**src/rtl/result_uart_tx_pkg.sv**
```systemverilog
// Shared constants for the result reporting UART: ASCII codes, serializer states
// and the message byte table.
package result_uart_tx_pkg;

  localparam logic [7:0] ASC_D     = 8'h44;
  localparam logic [7:0] ASC_COLON = 8'h3A;
  localparam logic [7:0] ASC_CR    = 8'h0D;
  localparam logic [7:0] ASC_LF    = 8'h0A;
  localparam logic [7:0] ASC_ZERO  = 8'h30;
  localparam logic [7:0] ASC_QMARK = 8'h3F;

  typedef enum logic [1:0] {
    S_IDLE  = 2'd0,
    S_START = 2'd1,
    S_DATA  = 2'd2,
    S_STOP  = 2'd3
  } uart_state_e;

  function automatic logic [7:0] digit_ascii(input logic [3:0] digit);
    return (digit <= 4'd9) ? (ASC_ZERO + {4'h0, digit}) : ASC_QMARK;
  endfunction

  // Message layout "D:<digit>\r\n"; indices past the end read as line-feed filler.
  function automatic logic [7:0] msg_byte(input logic [2:0] idx, input logic [3:0] digit);
    case (idx)
      3'd0:    return ASC_D;
      3'd1:    return ASC_COLON;
      3'd2:    return digit_ascii(digit);
      3'd3:    return ASC_CR;
      default: return ASC_LF;
    endcase
  endfunction

endpackage

```
**src/rtl/result_uart_tx_byte.sv**
```systemverilog
// Single-byte 8N1 serializer. tx_ready is high while idle and in the last cycle
// of a stop bit, so a byte offered then starts with no idle gap.
module result_uart_tx_byte
  import result_uart_tx_pkg::*;
#(
  parameter int CLKS_PER_BIT = 868
) (
  input  logic       clk,
  input  logic       rst_n,
  input  logic       tx_valid,
  input  logic [7:0] tx_data,
  output logic       tx_ready,
  output logic       txd
);

  localparam int CNT_W = $clog2(CLKS_PER_BIT);
  localparam logic [CNT_W-1:0] CNT_LAST = CNT_W'(CLKS_PER_BIT - 1);

  uart_state_e      state_q, state_d;
  logic [CNT_W-1:0] cnt_q, cnt_d;
  logic [2:0]       bit_idx_q, bit_idx_d;
  logic [7:0]       shift_q, shift_d;
  logic             baud_last;

  assign baud_last = (cnt_q == CNT_LAST);

  always_ff @(posedge clk or negedge rst_n) begin
    if (!rst_n) begin
      state_q   <= S_IDLE;
      cnt_q     <= '0;
      bit_idx_q <= 3'd0;
      shift_q   <= 8'h00;
    end else begin
      state_q   <= state_d;
      cnt_q     <= cnt_d;
      bit_idx_q <= bit_idx_d;
      shift_q   <= shift_d;
    end
  end

  always_comb begin
    state_d = state_q;
    case (state_q)
      S_IDLE:  if (tx_valid) state_d = S_START;
      S_START: if (baud_last) state_d = S_DATA;
      S_DATA:  if (baud_last && bit_idx_q == 3'd7) state_d = S_STOP;
      S_STOP:  if (baud_last) state_d = tx_valid ? S_START : S_IDLE;
      default: state_d = S_IDLE;
    endcase
  end

  always_comb begin
    cnt_d     = (state_q == S_IDLE || baud_last) ? '0 : cnt_q + CNT_W'(1);
    bit_idx_d = bit_idx_q;
    if (state_q == S_START)
      bit_idx_d = 3'd0;
    else if (state_q == S_DATA && baud_last)
      bit_idx_d = bit_idx_q + 3'd1;
    shift_d = (tx_valid && tx_ready) ? tx_data : shift_q;
  end

  always_comb begin
    tx_ready = (state_q == S_IDLE) || (state_q == S_STOP && baud_last);
    case (state_q)
      S_START: txd = 1'b0;
      S_DATA:  txd = shift_q[bit_idx_q];
      default: txd = 1'b1;
    endcase
  end

endmodule

```
**src/rtl/result_uart_tx.sv**
```systemverilog
// Sends "D:<digit>\r\n" over UART on each rising edge of done, with a one-deep
// pending buffer for results that arrive while a message is in flight.
module result_uart_tx
  import result_uart_tx_pkg::*;
#(
  parameter int CLKS_PER_BIT = 868,
  parameter int MSG_LEN      = 5
) (
  input  logic       clk,
  input  logic       rst_n,
  input  logic       done,
  input  logic [3:0] predicted_digit,
  output logic       uart_txd,
  output logic       busy,
  output logic       msg_sent,
  output logic       overrun
);

  localparam logic [2:0] LAST_IDX = 3'(MSG_LEN - 1);

  logic       done_prev_q, busy_q, busy_d, msg_sent_q, msg_sent_d;
  logic       overrun_q, overrun_d, pend_q, pend_d;
  logic [2:0] byte_idx_q, byte_idx_d;
  logic [3:0] cur_digit_q, cur_digit_d, pend_digit_q, pend_digit_d;
  logic       trig, start, tx_valid, tx_ready;
  logic [3:0] start_digit;
  logic [7:0] tx_data;

  assign trig = done & ~done_prev_q;

  always_ff @(posedge clk or negedge rst_n) begin
    if (!rst_n) begin
      done_prev_q  <= 1'b0;
      busy_q       <= 1'b0;
      msg_sent_q   <= 1'b0;
      overrun_q    <= 1'b0;
      pend_q       <= 1'b0;
      byte_idx_q   <= 3'd0;
      cur_digit_q  <= 4'd0;
      pend_digit_q <= 4'd0;
    end else begin
      done_prev_q  <= done;
      busy_q       <= busy_d;
      msg_sent_q   <= msg_sent_d;
      overrun_q    <= overrun_d;
      pend_q       <= pend_d;
      byte_idx_q   <= byte_idx_d;
      cur_digit_q  <= cur_digit_d;
      pend_digit_q <= pend_digit_d;
    end
  end

  always_comb begin
    busy_d       = busy_q;
    msg_sent_d   = 1'b0;
    overrun_d    = overrun_q;
    pend_d       = pend_q;
    byte_idx_d   = byte_idx_q;
    cur_digit_d  = cur_digit_q;
    pend_digit_d = pend_digit_q;
    start        = 1'b0;
    start_digit  = cur_digit_q;
    tx_valid     = 1'b0;

    if (!busy_q) begin
      // A waiting result goes first; a fresh edge in the same cycle takes its buffer slot.
      if (pend_q) begin
        start       = 1'b1;
        start_digit = pend_digit_q;
        pend_d      = trig;
        if (trig) pend_digit_d = predicted_digit;
      end else if (trig) begin
        start       = 1'b1;
        start_digit = predicted_digit;
      end
    end else begin
      if (trig) begin
        if (pend_q) overrun_d = 1'b1;
        pend_d       = 1'b1;
        pend_digit_d = predicted_digit;
      end
      if (tx_ready) begin
        if (byte_idx_q == LAST_IDX) begin
          busy_d     = 1'b0;
          msg_sent_d = 1'b1;
        end else begin
          tx_valid   = 1'b1;
          byte_idx_d = byte_idx_q + 3'd1;
        end
      end
    end

    if (start) begin
      tx_valid    = 1'b1;
      busy_d      = 1'b1;
      byte_idx_d  = 3'd0;
      cur_digit_d = start_digit;
    end
  end

  assign tx_data = start ? msg_byte(3'd0, start_digit)
                         : msg_byte(byte_idx_q + 3'd1, cur_digit_q);

  result_uart_tx_byte #(
    .CLKS_PER_BIT(CLKS_PER_BIT)
  ) u_byte (
    .clk      (clk),
    .rst_n    (rst_n),
    .tx_valid (tx_valid),
    .tx_data  (tx_data),
    .tx_ready (tx_ready),
    .txd      (uart_txd)
  );

  assign busy     = busy_q;
  assign msg_sent = msg_sent_q;
  assign overrun  = overrun_q;

endmodule

```
**config.mk**
```make
export PLATFORM = asap7
export DESIGN_NAME = result_uart_tx
export DESIGN_NICKNAME = d
export VERILOG_FILES = /design/src/rtl/result_uart_tx_pkg.sv /design/src/rtl/result_uart_tx_byte.sv /design/src/rtl/result_uart_tx.sv
export SDC_FILE = /design/constraint.sdc
export NUM_CORES = 1
export LEC_CHECK = 0
export BUFFER_PORTS_ARGS = -buffer_cell BUFx2_ASAP7_75t_R
export CORE_ASPECT_RATIO = 1.75
export CORE_MARGIN = 1
export CORE_UTILIZATION = 50
export CORNER = TC
export CTS_BUF_LIST = BUFx8_ASAP7_75t_R
export DETAILED_ROUTE_END_ITERATION = 8
export PLACE_DENSITY_LB_ADDON = 0.2
export SLEW_MARGIN = 5
export SYNTH_ARGS = -nofsm -noshare
export SYNTH_HDL_FRONTEND = slang
export SYNTH_SLANG_ARGS = --single-unit
```
**constraint.sdc**
```tcl
# times in ps, capacitances in fF
create_clock -name clk -period 650 [get_ports clk]
set_input_delay 97.5 -clock clk [delete_from_list [all_inputs] [get_ports clk]]
set_output_delay 97.5 -clock clk [all_outputs]
set_load 5 [all_outputs]
```
==> summary.txt, run 1 <==
Floorplan
  • Die area: between 90 and 100 um^2
  • Die X: between 7 and 8 um
  • Initial core utilization: 0.5133
  • Site Rows: 37
  • Core box area: 57.72 um^2
  • Die H: roughly 12 um
  • Ports: 11

Clocking
  • H-tree lvl count: 2
  • Root Driver: BUFx8
  • CTS tree: built
  • Clk buf depth: 2
  • Sink Count: 37
  • CTS-repair resized insts: 0
  • Clock Latency Late Sink: roughly 47 ps
  • Hold Buf Count CTS: 0
  • Cts bufs inserted: 5
  • Clock-pin transition on the worst setup and hold timing paths: around 15 ps
  • Post-CTS setup buffers: 0

Route
  • DRC viols: 0
  • Initial drt markers: 32
  • Drt total wl: approximately 480 um
  • M4 wire len: roughly 19 um
  • Remaining antenna violation count: 0
  • Initial DRT Pass Iterations: 2
  • Routed wl M3: between 200 and 300 um
  • Total number of vias: between 1,500 and 2,000
  • Topmost layer with routed signal wires: M5
  • Routed WL per cell: 1.522 um
  • Via density per instance: around 6
  • Wire length on M2: between 150 and 200 um

Logic synthesis
  • Synth area leader: DFFASRHQNx1
  • Yosys reg bits: 37
  • Top cells by area in the synthesized netlist: DFFASRHQNx1 (47%), NAND2x1 (6.8%), OAI21x1 (3.9%)
  • Commonest cells in the netlist: DFFASRHQNx1 (37), NAND2x1 (23), INVx1 (21)
  • Post-synthesis sequential area ratio: 0.4734
  • Synth Instances: between 200 and 250
  • Post-synth ARST share: 1.000
  • Area share of the largest cell type after synthesis: 0.4734
  • Synth warn: 1
  • Post-synth top flop: DFFASRHQNx1
  • Area of the mapped netlist: approximately 30 um^2
  • Mean Syn Cell Area: 0.1474 um^2
  • Count leader, synth: DFFASRHQNx1
  • Yosys cell types: 32

Power
  • P_int: 0.08210 mW
  • Clock power share: 0.492
  • PwrDens: between 3000 and 4000 nW/um^2
  • Gate power share: 0.055
  • Pleak: ~26 nW
  • VDD IR max: roughly 1900 uV
  • Sw Share: 0.2466
  • Total net switching power: between 0.02 and 0.03 mW
  • Flop pwr share: 0.453

Timing
  • Worst hold margin: ~54 ps
  • Setup TNS: 0 ps
  • Worst Max-Slew Pin Slew: 160.1 ps
  • Fin Clk Skew: around 2.1 ps
  • Tcrit/Tclk final: 0.5626
  • Pins Over Slew Limit: 0
  • RSZ-0062 raised after global routing: false
  • Final Hold Fails: 0
  • Period minus WS final: around 370 ps
  • Setup violators final: 0
  • Highest clock rate: 2735 MHz
  • Rel. slew slack: 0.4996

Worst setup path
  • Setup CP Type: flip-flop to output pin
  • Crit-path slowest cell: DFFASRHQNx1
  • Critical Path RT: roughly 550 ps
  • Worst Path Max Fanout: 8
  • CP Cell Sequence: INVx1 > OR3x1 > OA21x2 > OAI21x1 > OA21x2 > BUFx2
  • Critical path arrival: between 200 and 300 ps
  • Worst setup SP type: flip-flop
  • Crit-path most repeated cell: OA21x2
  • Crit path largest cell delay: slightly above 80 ps
  • CP Capture Type: output pin
  • Crit path buf inv count: 2
  • Cell family with most CP delay: flip-flops

Min path
  • Hold Path Class: primary input to flip-flop

Place
  • I/O Buffers: 10
  • Post-DP HPWL: about 360 um
  • Routability cong.: about 0.52

Status
  • Status: finished clean

Global route
  • Gr ovfl total: 0
  • Vias in the first global route: between 1,500 and 2,000
  • Gr usage total: 0.06856
  • Global-route wire length before repair: about 830 um
  • Largest net degree at the start of global routing: 38

Cells and area
  • Antenna Cells: 0
  • Syn-to-layout area delta: 15.99%
  • Nets: ~250
  • Fin util: 0.5954
  • Share of cells above drive strength 1: 0.2336

Run
  • Max_cap viols: 0
## kinds of logic after synthesis
logic type,after synthesis,synth area share
simple gates,75,0.2421
compound gates,51,0.1929
flops,37,0.4734
buf+inv,31,0.05856
xor+xnor,5,0.02707
fa+ha+maj,1,0.004429
other cells,1,0.001476
## metrics by stage
stage                     std cells  setup WS [ps]  cell area, um^2  total power [mW]
after floorplan                 237          365.2            31.20           0.05419
after global placement          311          340.4            33.27           0.05639
after detailed placement        311          336.8            33.27           0.05642
after CTS                       318          284.2            34.37            0.1096
after global routing            318          276.5            34.37            0.1123
final                           318          284.3            34.37            0.1090
## area by class of cell
cell class / instances / area (um^2)
multi-input combinational: 132 / 13.82
tie: 37 / 1.618
inverter: 21 / 0.9185
tap: 74 / 2.158
fill: 332 / 23.36
clock buffer: 6 / 1.050
sequential: 37 / 14.03
clock inverter: 1 / 0.04374
timing repair buffer: 10 / 0.7290
## sequential cells by signal, summed over array words and instances (netlist names)
register / cells
u_byte.cnt_q: 10
u_byte.bit_idx_q: 3
u_byte.shift_q: 6
u_byte.state_q: 2
pend_digit_q: 4
cur_digit_q: 4
pend_q: 1
overrun: 1
msg_sent: 1
done_prev_q: 1
byte_idx_q: 3
busy: 1
## power groups by stage
stage | Sequential (mW) | Combinational (mW) | Clock [mW]
floorplan | 0.0504 | 0.00382 | 0
global placement | 0.0505 | 0.00593 | 0
detailed placement | 0.0505 | 0.00594 | 0
CTS | 0.0494 | 0.00596 | 0.0543
global route | 0.0494 | 0.00645 | 0.0565
finish | 0.0494 | 0.00599 | 0.0536
## routing by layer
metal	global-route usage	vias to the layer above
M7	0	-
M6	0	0
M5	0.02638	0
M4	0.01876	13
M3	0.1661	45
M2	0.1172	1079
M1	-	743
## final timing paths
| check | from | end | slack (ps) | cells after the start |
|---|---|---|---|---|
| worst max register to register | u_byte.cnt_q[2] | u_byte.shift_q[5] | 343 | 5 |
| worst min-delay path | done | done_prev_q | 54 | 1 |
| worst max-delay path | u_byte.bit_idx_q[0] | uart_txd | 284 | 6 |
| min in group asynchronous | rst_n | u_byte.bit_idx_q[1] | 79 | 1 |
| worst min register to register | overrun | overrun | 56 | 1 |
| max in group asynchronous | rst_n | cur_digit_q[2] | 541 | 1 |
## placed cells by master, fill, tap and decap left out
| cell | n |
|---|---|
| XNOR2x2 | 1 |
| AO22x1 | 2 |
| OR2x2 | 6 |
| OA211x2 | 8 |
| OAI21x1 | 10 |
| NOR2x2 | 1 |
| NOR2x1 | 1 |
| OR3x1 | 9 |
| OA21x2 | 10 |
| TIEHIx1 | 37 |
| BUFx2 | 10 |
| XOR2x2 | 4 |
| AO21x1 | 10 |
| AO32x1 | 1 |
| AOI21x1 | 6 |
| BUFx8 | 6 |
| AOI22x1 | 1 |
| INVx1 | 22 |
| NOR3x1 | 1 |
| OR5x1 | 4 |
| AO221x1 | 1 |
| AND5x2 | 1 |
| NAND2x1 | 23 |
| AND2x2 | 9 |
| DFFASRHQNx1 | 37 |
| MAJx2 | 1 |
| AOI211x1 | 2 |
| OR4x1 | 6 |
| AND4x1 | 3 |
| AND5x1 | 1 |
| AND3x1 | 10 |
Note: power is estimated with default switching activity, not from simulation.
==> run 2, diff against run 1 <==
Settings changed: ABC_AREA from default to 1.
Clock period 650 ps to 320 ps, I/O delays scaled along.
==> run 2 against run 1 <==
Non-clock buffer count increased by 6. Highest routed layer unchanged. Register-to-register slack got worse by 320 ps. Design area increased by 4.8%. Clock power increased by 110%.
==> summary.txt, run 2 <==
Worst setup path
  • Worst setup SP type: flip-flop
  • Worst Path Max Fanout: 5 (-3)
  • R2r startpoint: u_byte.cnt_q[5]
  • Crit path capture: uart_txd
  • Worst reg-to-reg path cell count: 8 (+3)
  • CP Capture Type: output pin
  • Setup CP Type: flip-flop to output pin
  • Critical Path RT: 272 ps (-280 ps)
  • R2r endpoint: u_byte.shift_q[2]
  • R2R Setup Slk: 23 ps (-320 ps)
  • CP Launch Point: u_byte.bit_idx_q[1]
  • Critical path arrival: 258 ps (-10 ps)

Route
  • Remaining antenna violation count: 0 (unchanged)
  • Initial drt markers: 26 (-19%)
  • Via density per instance: 5.186 (-12%)
  • DRC viols: 0 (unchanged)
  • Routed WL per cell: 1.264 um (-17%)
  • Drt total wl: 436 um (-9.9%)
  • Total number of vias: 1,789 (-4.8%)
  • Initial DRT Pass Iterations: 2 (unchanged)

Cells and area
  • Syn-to-layout area delta: 18.68%
  • Max FFs per register: 10 (unchanged)
  • Nets: 277 (+10%)
  • Final Cell Area: 36.03 um^2 (+4.8%)
  • Largest regs: u_byte.cnt_q x10, u_byte.shift_q x6
  • Commonest cells after routing, fill and taps aside: DFFASRHQNx1 (37), TIEHIx1 (37), INVx1 (30), NAND2x1 (23), NOR2x1 (21)
  • Antenna Cells: 0 (unchanged)
  • Share of cells above drive strength 1: 0.2103 (-0.02327)
  • Fin util: 0.6184 (+0.02302)
  • Layout fillers: 322 (-3.0%)
  • Most flops, register: u_byte.cnt_q
  • Final non-filler cell total: 345 (+8.5%)

Logic synthesis
  • Area of the mapped netlist: 30.36 um^2 (+2.5%)
  • Yosys cell types: 26 (-19%)
  • Count leader, synth: DFFASRHQNx1
  • Commonest cells in the netlist: DFFASRHQNx1 (37), INVx1 (30), NAND2x1 (23), NOR2x1 (21), AO21x1 (19)
  • Post-synth ARST share: 1.000 (unchanged)
  • Synth area leader: DFFASRHQNx1
  • Area share of the largest cell type after synthesis: 0.4621 (-0.01137)
  • Synth warn: 1 (unchanged)
  • Post-synthesis sequential area ratio: 0.4621 (-0.01137)
  • Yosys reg bits: 37 (unchanged)
  • Post-synth top flop: DFFASRHQNx1
  • Synth Instances: 216 (+7.5%)
  • Top cells by area in the synthesized netlist: DFFASRHQNx1 (46%), NAND2x1 (6.6%), NOR2x1 (6.1%)
  • Mean Syn Cell Area: 0.1405 um^2 (-4.7%)

Timing
  • Setup violators final: 0 (unchanged)
  • RSZ-0062 raised after global routing: false
  • Period minus WS final: between 300 and 400 ps
  • Pins Over Slew Limit: 0 (unchanged)
  • Worst hold margin: 4.300 ps (-49.84 ps)
  • Rel. slew slack: 0.4820 (-0.01760)
  • Worst setup margin: 14.08 ps (-270.2 ps)
  • Final Hold Fails: 0 (unchanged)
  • Fin Clk Skew: 2.839 ps (+0.7151 ps)
  • Tcrit/Tclk final: 0.9560
  • Setup TNS: 0 ps (unchanged)
  • Worst Max-Slew Pin Slew: 165.8 ps (+5.633 ps)
  • Highest clock rate: 3269 MHz

Place
  • Dpl ws: 21.79 ps (-315.0 ps)
  • Placed cell area: 34.67 um^2 (+4.2%)
  • Placed Cells: 335 (+7.7%)
  • Post-DP HPWL: 335.4 um (-7.4%)
  • Routability cong.: 0.5186 (-0.73%)
  • I/O Buffers: 10 (unchanged)

Clocking
  • Cts bufs inserted: 5 (unchanged)
  • Sink Count: 37 (unchanged)
  • Root Driver: BUFx8
  • Clock-pin transition on the worst setup and hold timing paths: 15 ps (about the same)
  • H-tree lvl count: 2 (unchanged)
  • Clk buf depth: 2 (unchanged)
  • Hold Buf Count CTS: 0 (unchanged)
  • Clock Latency Late Sink: 48 ps (about the same)
  • CTS tree: built

Global route
  • Vias in the first global route: 1,808 (-4.5%)
  • Gr usage total: 0.06216 (-0.006394)
  • Gr ovfl total: 0 (unchanged)
  • Global-route wire length before repair: 766 um (-7.7%)
  • Largest net degree at the start of global routing: 38 (unchanged)

Power
  • VDD IR max: 4680 uV (+150%)
  • Pwr Total: 0.2210 mW (+100%)
  • Pleak: 28.26 nW (+6.8%)
  • PwrDens: 6133 nW/um^2 (+93%)

Floorplan
  • Die X: 7.889 um (+0.91%)
  • Initial core utilization: 0.5210 (+0.007755)
  • Ports: 11 (unchanged)
  • Die H: 12.31 um (+1.0%)
  • Core box area: 58.26 um^2 (+0.93%)
  • Site Rows: 37 (unchanged)
  • Die area: 97.08 um^2 (+1.9%)

Status
  • Status: finished clean

Run
  • Max_cap viols: 0 (unchanged)

Min path
  • Hold Path Class: primary input to flip-flop
-- run 2: changes by cell type after synthesis, moves of 5 or more --
cell	delta
NOR2x1	+20
AO21x1	+9
INVx1	+9
OA211x2	-8
BUFx2	-6
NAND2x2	+6
OR4x1	-6
NAND3x1	+5
OAI21x1	+5
OR2x2	-5
-- run 2: critical path, stage by stage (launching register included) --
cell	delay, ps
DFFASRHQNx1	76
INVx2	17
NAND2x1	21
OA21x2	27
AND3x1	28
OAI22x1	13
BUFx2	29
-- run 2: what timing repair did --
| item | in CTS | in global routing |
|---|---|---|
| setup buffers | 1 | 1 |
| gates resized for setup | 0 | 1 |
| setup endpoints to repair | 1 | 1 |
-- run 2: logic make-up (layout without fill, tap and decap cells) --
group / after synthesis / in the layout / synth area share
buffers and inverters: 37 / 56 / 0.06340
AO/OA/AOI/OAI: 55 / 55 / 0.1921
XOR/XNOR: 2 / 2 / 0.01057
other: 1 / 37 / 0.001441
AND/OR/NAND/NOR: 84 / 84 / 0.2704
flip-flops: 37 / 37 / 0.4621
-- run 2: layer usage --
metal / up-vias / GRT usage / wire length (um)
M7: - / 0 / 0
M6: 0 / 0 / 0
M5: 0 / 0.02249 / 11
M4: 11 / 0.02266 / 23
M3: 41 / 0.1389 / 247
M2: 975 / 0.1174 / 153
M1: 762 / - / -
-- run 2: worst min-delay path by stage --
stage / depth (start not counted) / endpoint / start
4_1_cts: 1 / done_prev_q / done
2_1_floorplan: 0 / busy / rst_n
3_5_place_dp: 1 / done_prev_q / done
3_3_place_gp: 1 / done_prev_q / done
6_report: 1 / done_prev_q / done
5_1_grt: 1 / done_prev_q / done
-- run 2: layout make-up --
type                       count  area [um^2]  area share
clock inverter                 2       0.1166    0.003238
tie                           37        1.618     0.04492
multi-input combinational    141        14.36      0.3986
inverter                      32        1.443     0.04006
sequential                    37        14.03      0.3893
timing repair buffer          16        1.254     0.03480
tap                           74        2.158     0.05989
clock buffer                   6        1.050     0.02914
-- run 2: power breakdown --
group / switching (mW) / total [mW] / internal, mW
clock network: 0.0460 / 0.111 / 0.0653
registers: 0.00169 / 0.0948 / 0.0931
logic: 0.00911 / 0.0148 / 0.00571
total: 0.0569 / 0.221 / 0.164
==> run 3, diff against run 2 <==
Settings changed: CORE_UTILIZATION 50 to 30.
Clock period 320 ps to 390 ps, I/O delays scaled along.
==> run 3 against run 2 <==
Clock power shrank 17%. Flip-flop and latch count is the same. Critical path depth is the same. Core utilization shrank 25 points. Die area grew 51%. Register-to-register slack gained 56 ps. Design area grew 1.0%. Sequential power shrank 18%. Combinational power shrank 18%. Global-route usage shrank 1.6 points. Highest routed layer unchanged.
==> summary.txt, run 3 (synthesis gave the netlist of run 2 again) <==
Floorplan
  • Die X: 9.603 um (+22%)
  • Die area: 147.0 um^2 (+51%)
  • Die H: 15.31 um (+24%)
  • Core box area: 97.98 um^2 (+68%)
  • Site Rows: 48 (+30%)
  • Initial core utilization: 0.3098 (-0.2112)
  • Ports: 11 (unchanged)

Route
  • Initial drt markers: 36 (+38%)
  • Via density per instance: 5.113 (-1.4%)
  • Routed wl M3: 298 um (+21%)
  • Topmost layer with routed signal wires: M5
  • Total number of vias: 1,861 (+4.0%)
  • DRC viols: 0 (unchanged)
  • Wire length on M2: 171 um (+12%)
  • Drt total wl: 498 um (+14%)
  • M4 wire len: 15 um (-35%)
  • Initial DRT Pass Iterations: 2 (unchanged)
  • Routed WL per cell: 1.368 um (+8.3%)
  • Remaining antenna violation count: 0 (unchanged)

Clocking
  • CTS tree: built
  • H-tree lvl count: 2 (unchanged)
  • Clock-pin transition on the worst setup and hold timing paths: 15 ps (about the same)
  • Sink Count: 37 (unchanged)
  • Hold Buf Count CTS: 0 (unchanged)
  • Cts bufs inserted: 5 (unchanged)
  • Clock Latency Late Sink: 47 ps (about the same)
  • CTS-repair resized insts: 0 (unchanged)
  • Post-CTS setup buffers: 0 (-1)
  • Clk buf depth: 2 (unchanged)
  • Root Driver: BUFx8

Cells and area
  • Commonest cells after routing, fill and taps aside: DFFASRHQNx1 (37), TIEHIx1 (37), INVx1 (31), NAND2x1 (23), NOR2x1 (21)
  • Fin util: 0.3714 (-0.2469)
  • Largest regs: u_byte.cnt_q x10, u_byte.shift_q x6
  • Antenna Cells: 0 (unchanged)
  • Most flops, register: u_byte.cnt_q
  • Final Cell Area: 36.39 um^2 (+1.0%)
  • Syn-to-layout area delta: 19.88%
  • Max FFs per register: 10 (unchanged)
  • Nets: 274 (-1.1%)
  • Share of cells above drive strength 1: 0.1978 (-0.01257)
  • Layout fillers: 493 (+53%)

Worst setup path
  • Cell family with most CP delay: flip-flops
  • CP Capture Type: output pin
  • CP Cell Sequence: INVx1 > NAND2x1 > OA21x2 > AND3x1 > OAI22x1 > BUFx2
  • R2R Setup Slk: 79 ps (+56 ps)
  • Worst reg-to-reg path cell count: 8 (unchanged)
  • Setup CP Type: flip-flop to output pin
  • R2r endpoint: u_byte.shift_q[3]
  • Worst setup SP type: flip-flop
  • Crit-path slowest cell: DFFASRHQNx1
  • R2r startpoint: u_byte.cnt_q[0]
  • Crit path buf inv count: 2 (unchanged)
  • CP Launch Point: u_byte.bit_idx_q[0]
  • Critical path arrival: 280 ps (+22 ps)
  • Worst Path Max Fanout: 5 (unchanged)
  • Critical Path RT: 332 ps (+59 ps)
  • Crit path largest cell delay: 72 ps (-4 ps)

Timing
  • Tcrit/Tclk final: 0.8684
  • Worst Max-Slew Pin Slew: 172.2 ps (+6.479 ps)
  • Rel. slew slack: 0.4618 (-0.02025)
  • Fin Clk Skew: 2.332 ps (-0.5078 ps)
  • Final Hold Fails: 0 (unchanged)
  • Worst hold margin: 14.34 ps (+10.04 ps)
  • Setup TNS: 0 ps (unchanged)
  • Period minus WS final: 338.7 ps
  • Pins Over Slew Limit: 0 (unchanged)
  • Highest clock rate: between 2000 and 3000 MHz
  • RSZ-0062 raised after global routing: false
  • Setup violators final: 0 (unchanged)

Power
  • Pleak: 27.59 nW (-2.4%)
  • VDD IR max: 1507 uV (-68%)
  • PwrDens: 5015 nW/um^2 (-18%)

Min path
  • Worst hold path depth: 1 (unchanged)
  • Min-delay src: done
  • Hold Path Class: primary input to flip-flop
  • Hold EP: done_prev_q

Status
  • Status: finished clean

Global route
  • Vias in the first global route: 1,793 (-0.83%)
  • Gr ovfl total: 0 (unchanged)
  • Largest net degree at the start of global routing: 38 (unchanged)
  • Gr usage total: 0.04635 (-0.01582)
  • Global-route wire length before repair: 823 um (+7.4%)

Place
  • Routability cong.: 0.5068 (-2.3%)
  • Placed cell area: 35.23 um^2 (+1.6%)
  • Post-DP HPWL: 387.1 um (+15%)
  • I/O Buffers: 10 (unchanged)

Run
  • Max_cap viols: 0 (unchanged)
run 3: how the worst max path moves through the flow:
| stage | end | slack (ps) | cells past startpoint |
|---|---|---|---|
| floorplan | u_byte.shift_q[3] | 120 | 7 |
| global placement | u_byte.shift_q[1] | 78 | 8 |
| detailed placement | u_byte.shift_q[3] | 72 | 8 |
| global route | uart_txd | 39 | 6 |
| CTS | uart_txd | 48 | 6 |
| finish | uart_txd | 51 | 6 |
run 3: worst reg2reg max path, stage by stage (launching register included):
cell	delay, ps
DFFASRHQNx1	76
NOR2x1	25
NAND3x1	17
OAI21x1	34
NAND2x2	23
AOI21x1	50
BUFx3	46
NAND2x2	13
OAI21x1	8
run 3: routing by layer:
metal  global-route usage  vias up
M1                      -      756
M2                0.08139     1074
M3                 0.1091       23
M4                0.01345        8
M5                0.01863        0
M6                      0        0
M7                      0        -
run 3: power breakdown:
| part | leakage, nW | switching (mW) | total [mW] | internal [mW] |
|---|---|---|---|---|
| Sequential | 6.05 | 0.00142 | 0.0778 | 0.0763 |
| Clock | 1.53 | 0.0389 | 0.0925 | 0.0536 |
| Combinational | 20.0 | 0.00749 | 0.0122 | 0.00468 |
run 3: through the flow:
stage | std cells | power (mW) | worst slack [ps]
2_1_floorplan | 252 | 0.08799 | 120.3
3_3_place_gp | 356 | 0.09166 | 77.73
3_5_place_dp | 356 | 0.09176 | 72.47
4_1_cts | 364 | 0.1851 | 47.89
5_1_grt | 364 | 0.1895 | 38.59
6_report | 364 | 0.1825 | 51.34
run 3: cell type report:
| class | instances | area [um^2] | area share |
|---|---|---|---|
| Tie cell | 37 | 1.618 | 0.04447 |
| Multi-Input combinational cell | 141 | 14.36 | 0.3946 |
| Clock buffer | 6 | 1.050 | 0.02885 |
| Tap cell | 96 | 2.799 | 0.07692 |
| Clock inverter | 2 | 0.1166 | 0.003205 |
| Inverter | 32 | 1.429 | 0.03926 |
| Sequential cell | 37 | 14.03 | 0.3854 |
| Timing Repair Buffer | 13 | 0.9914 | 0.02724 |
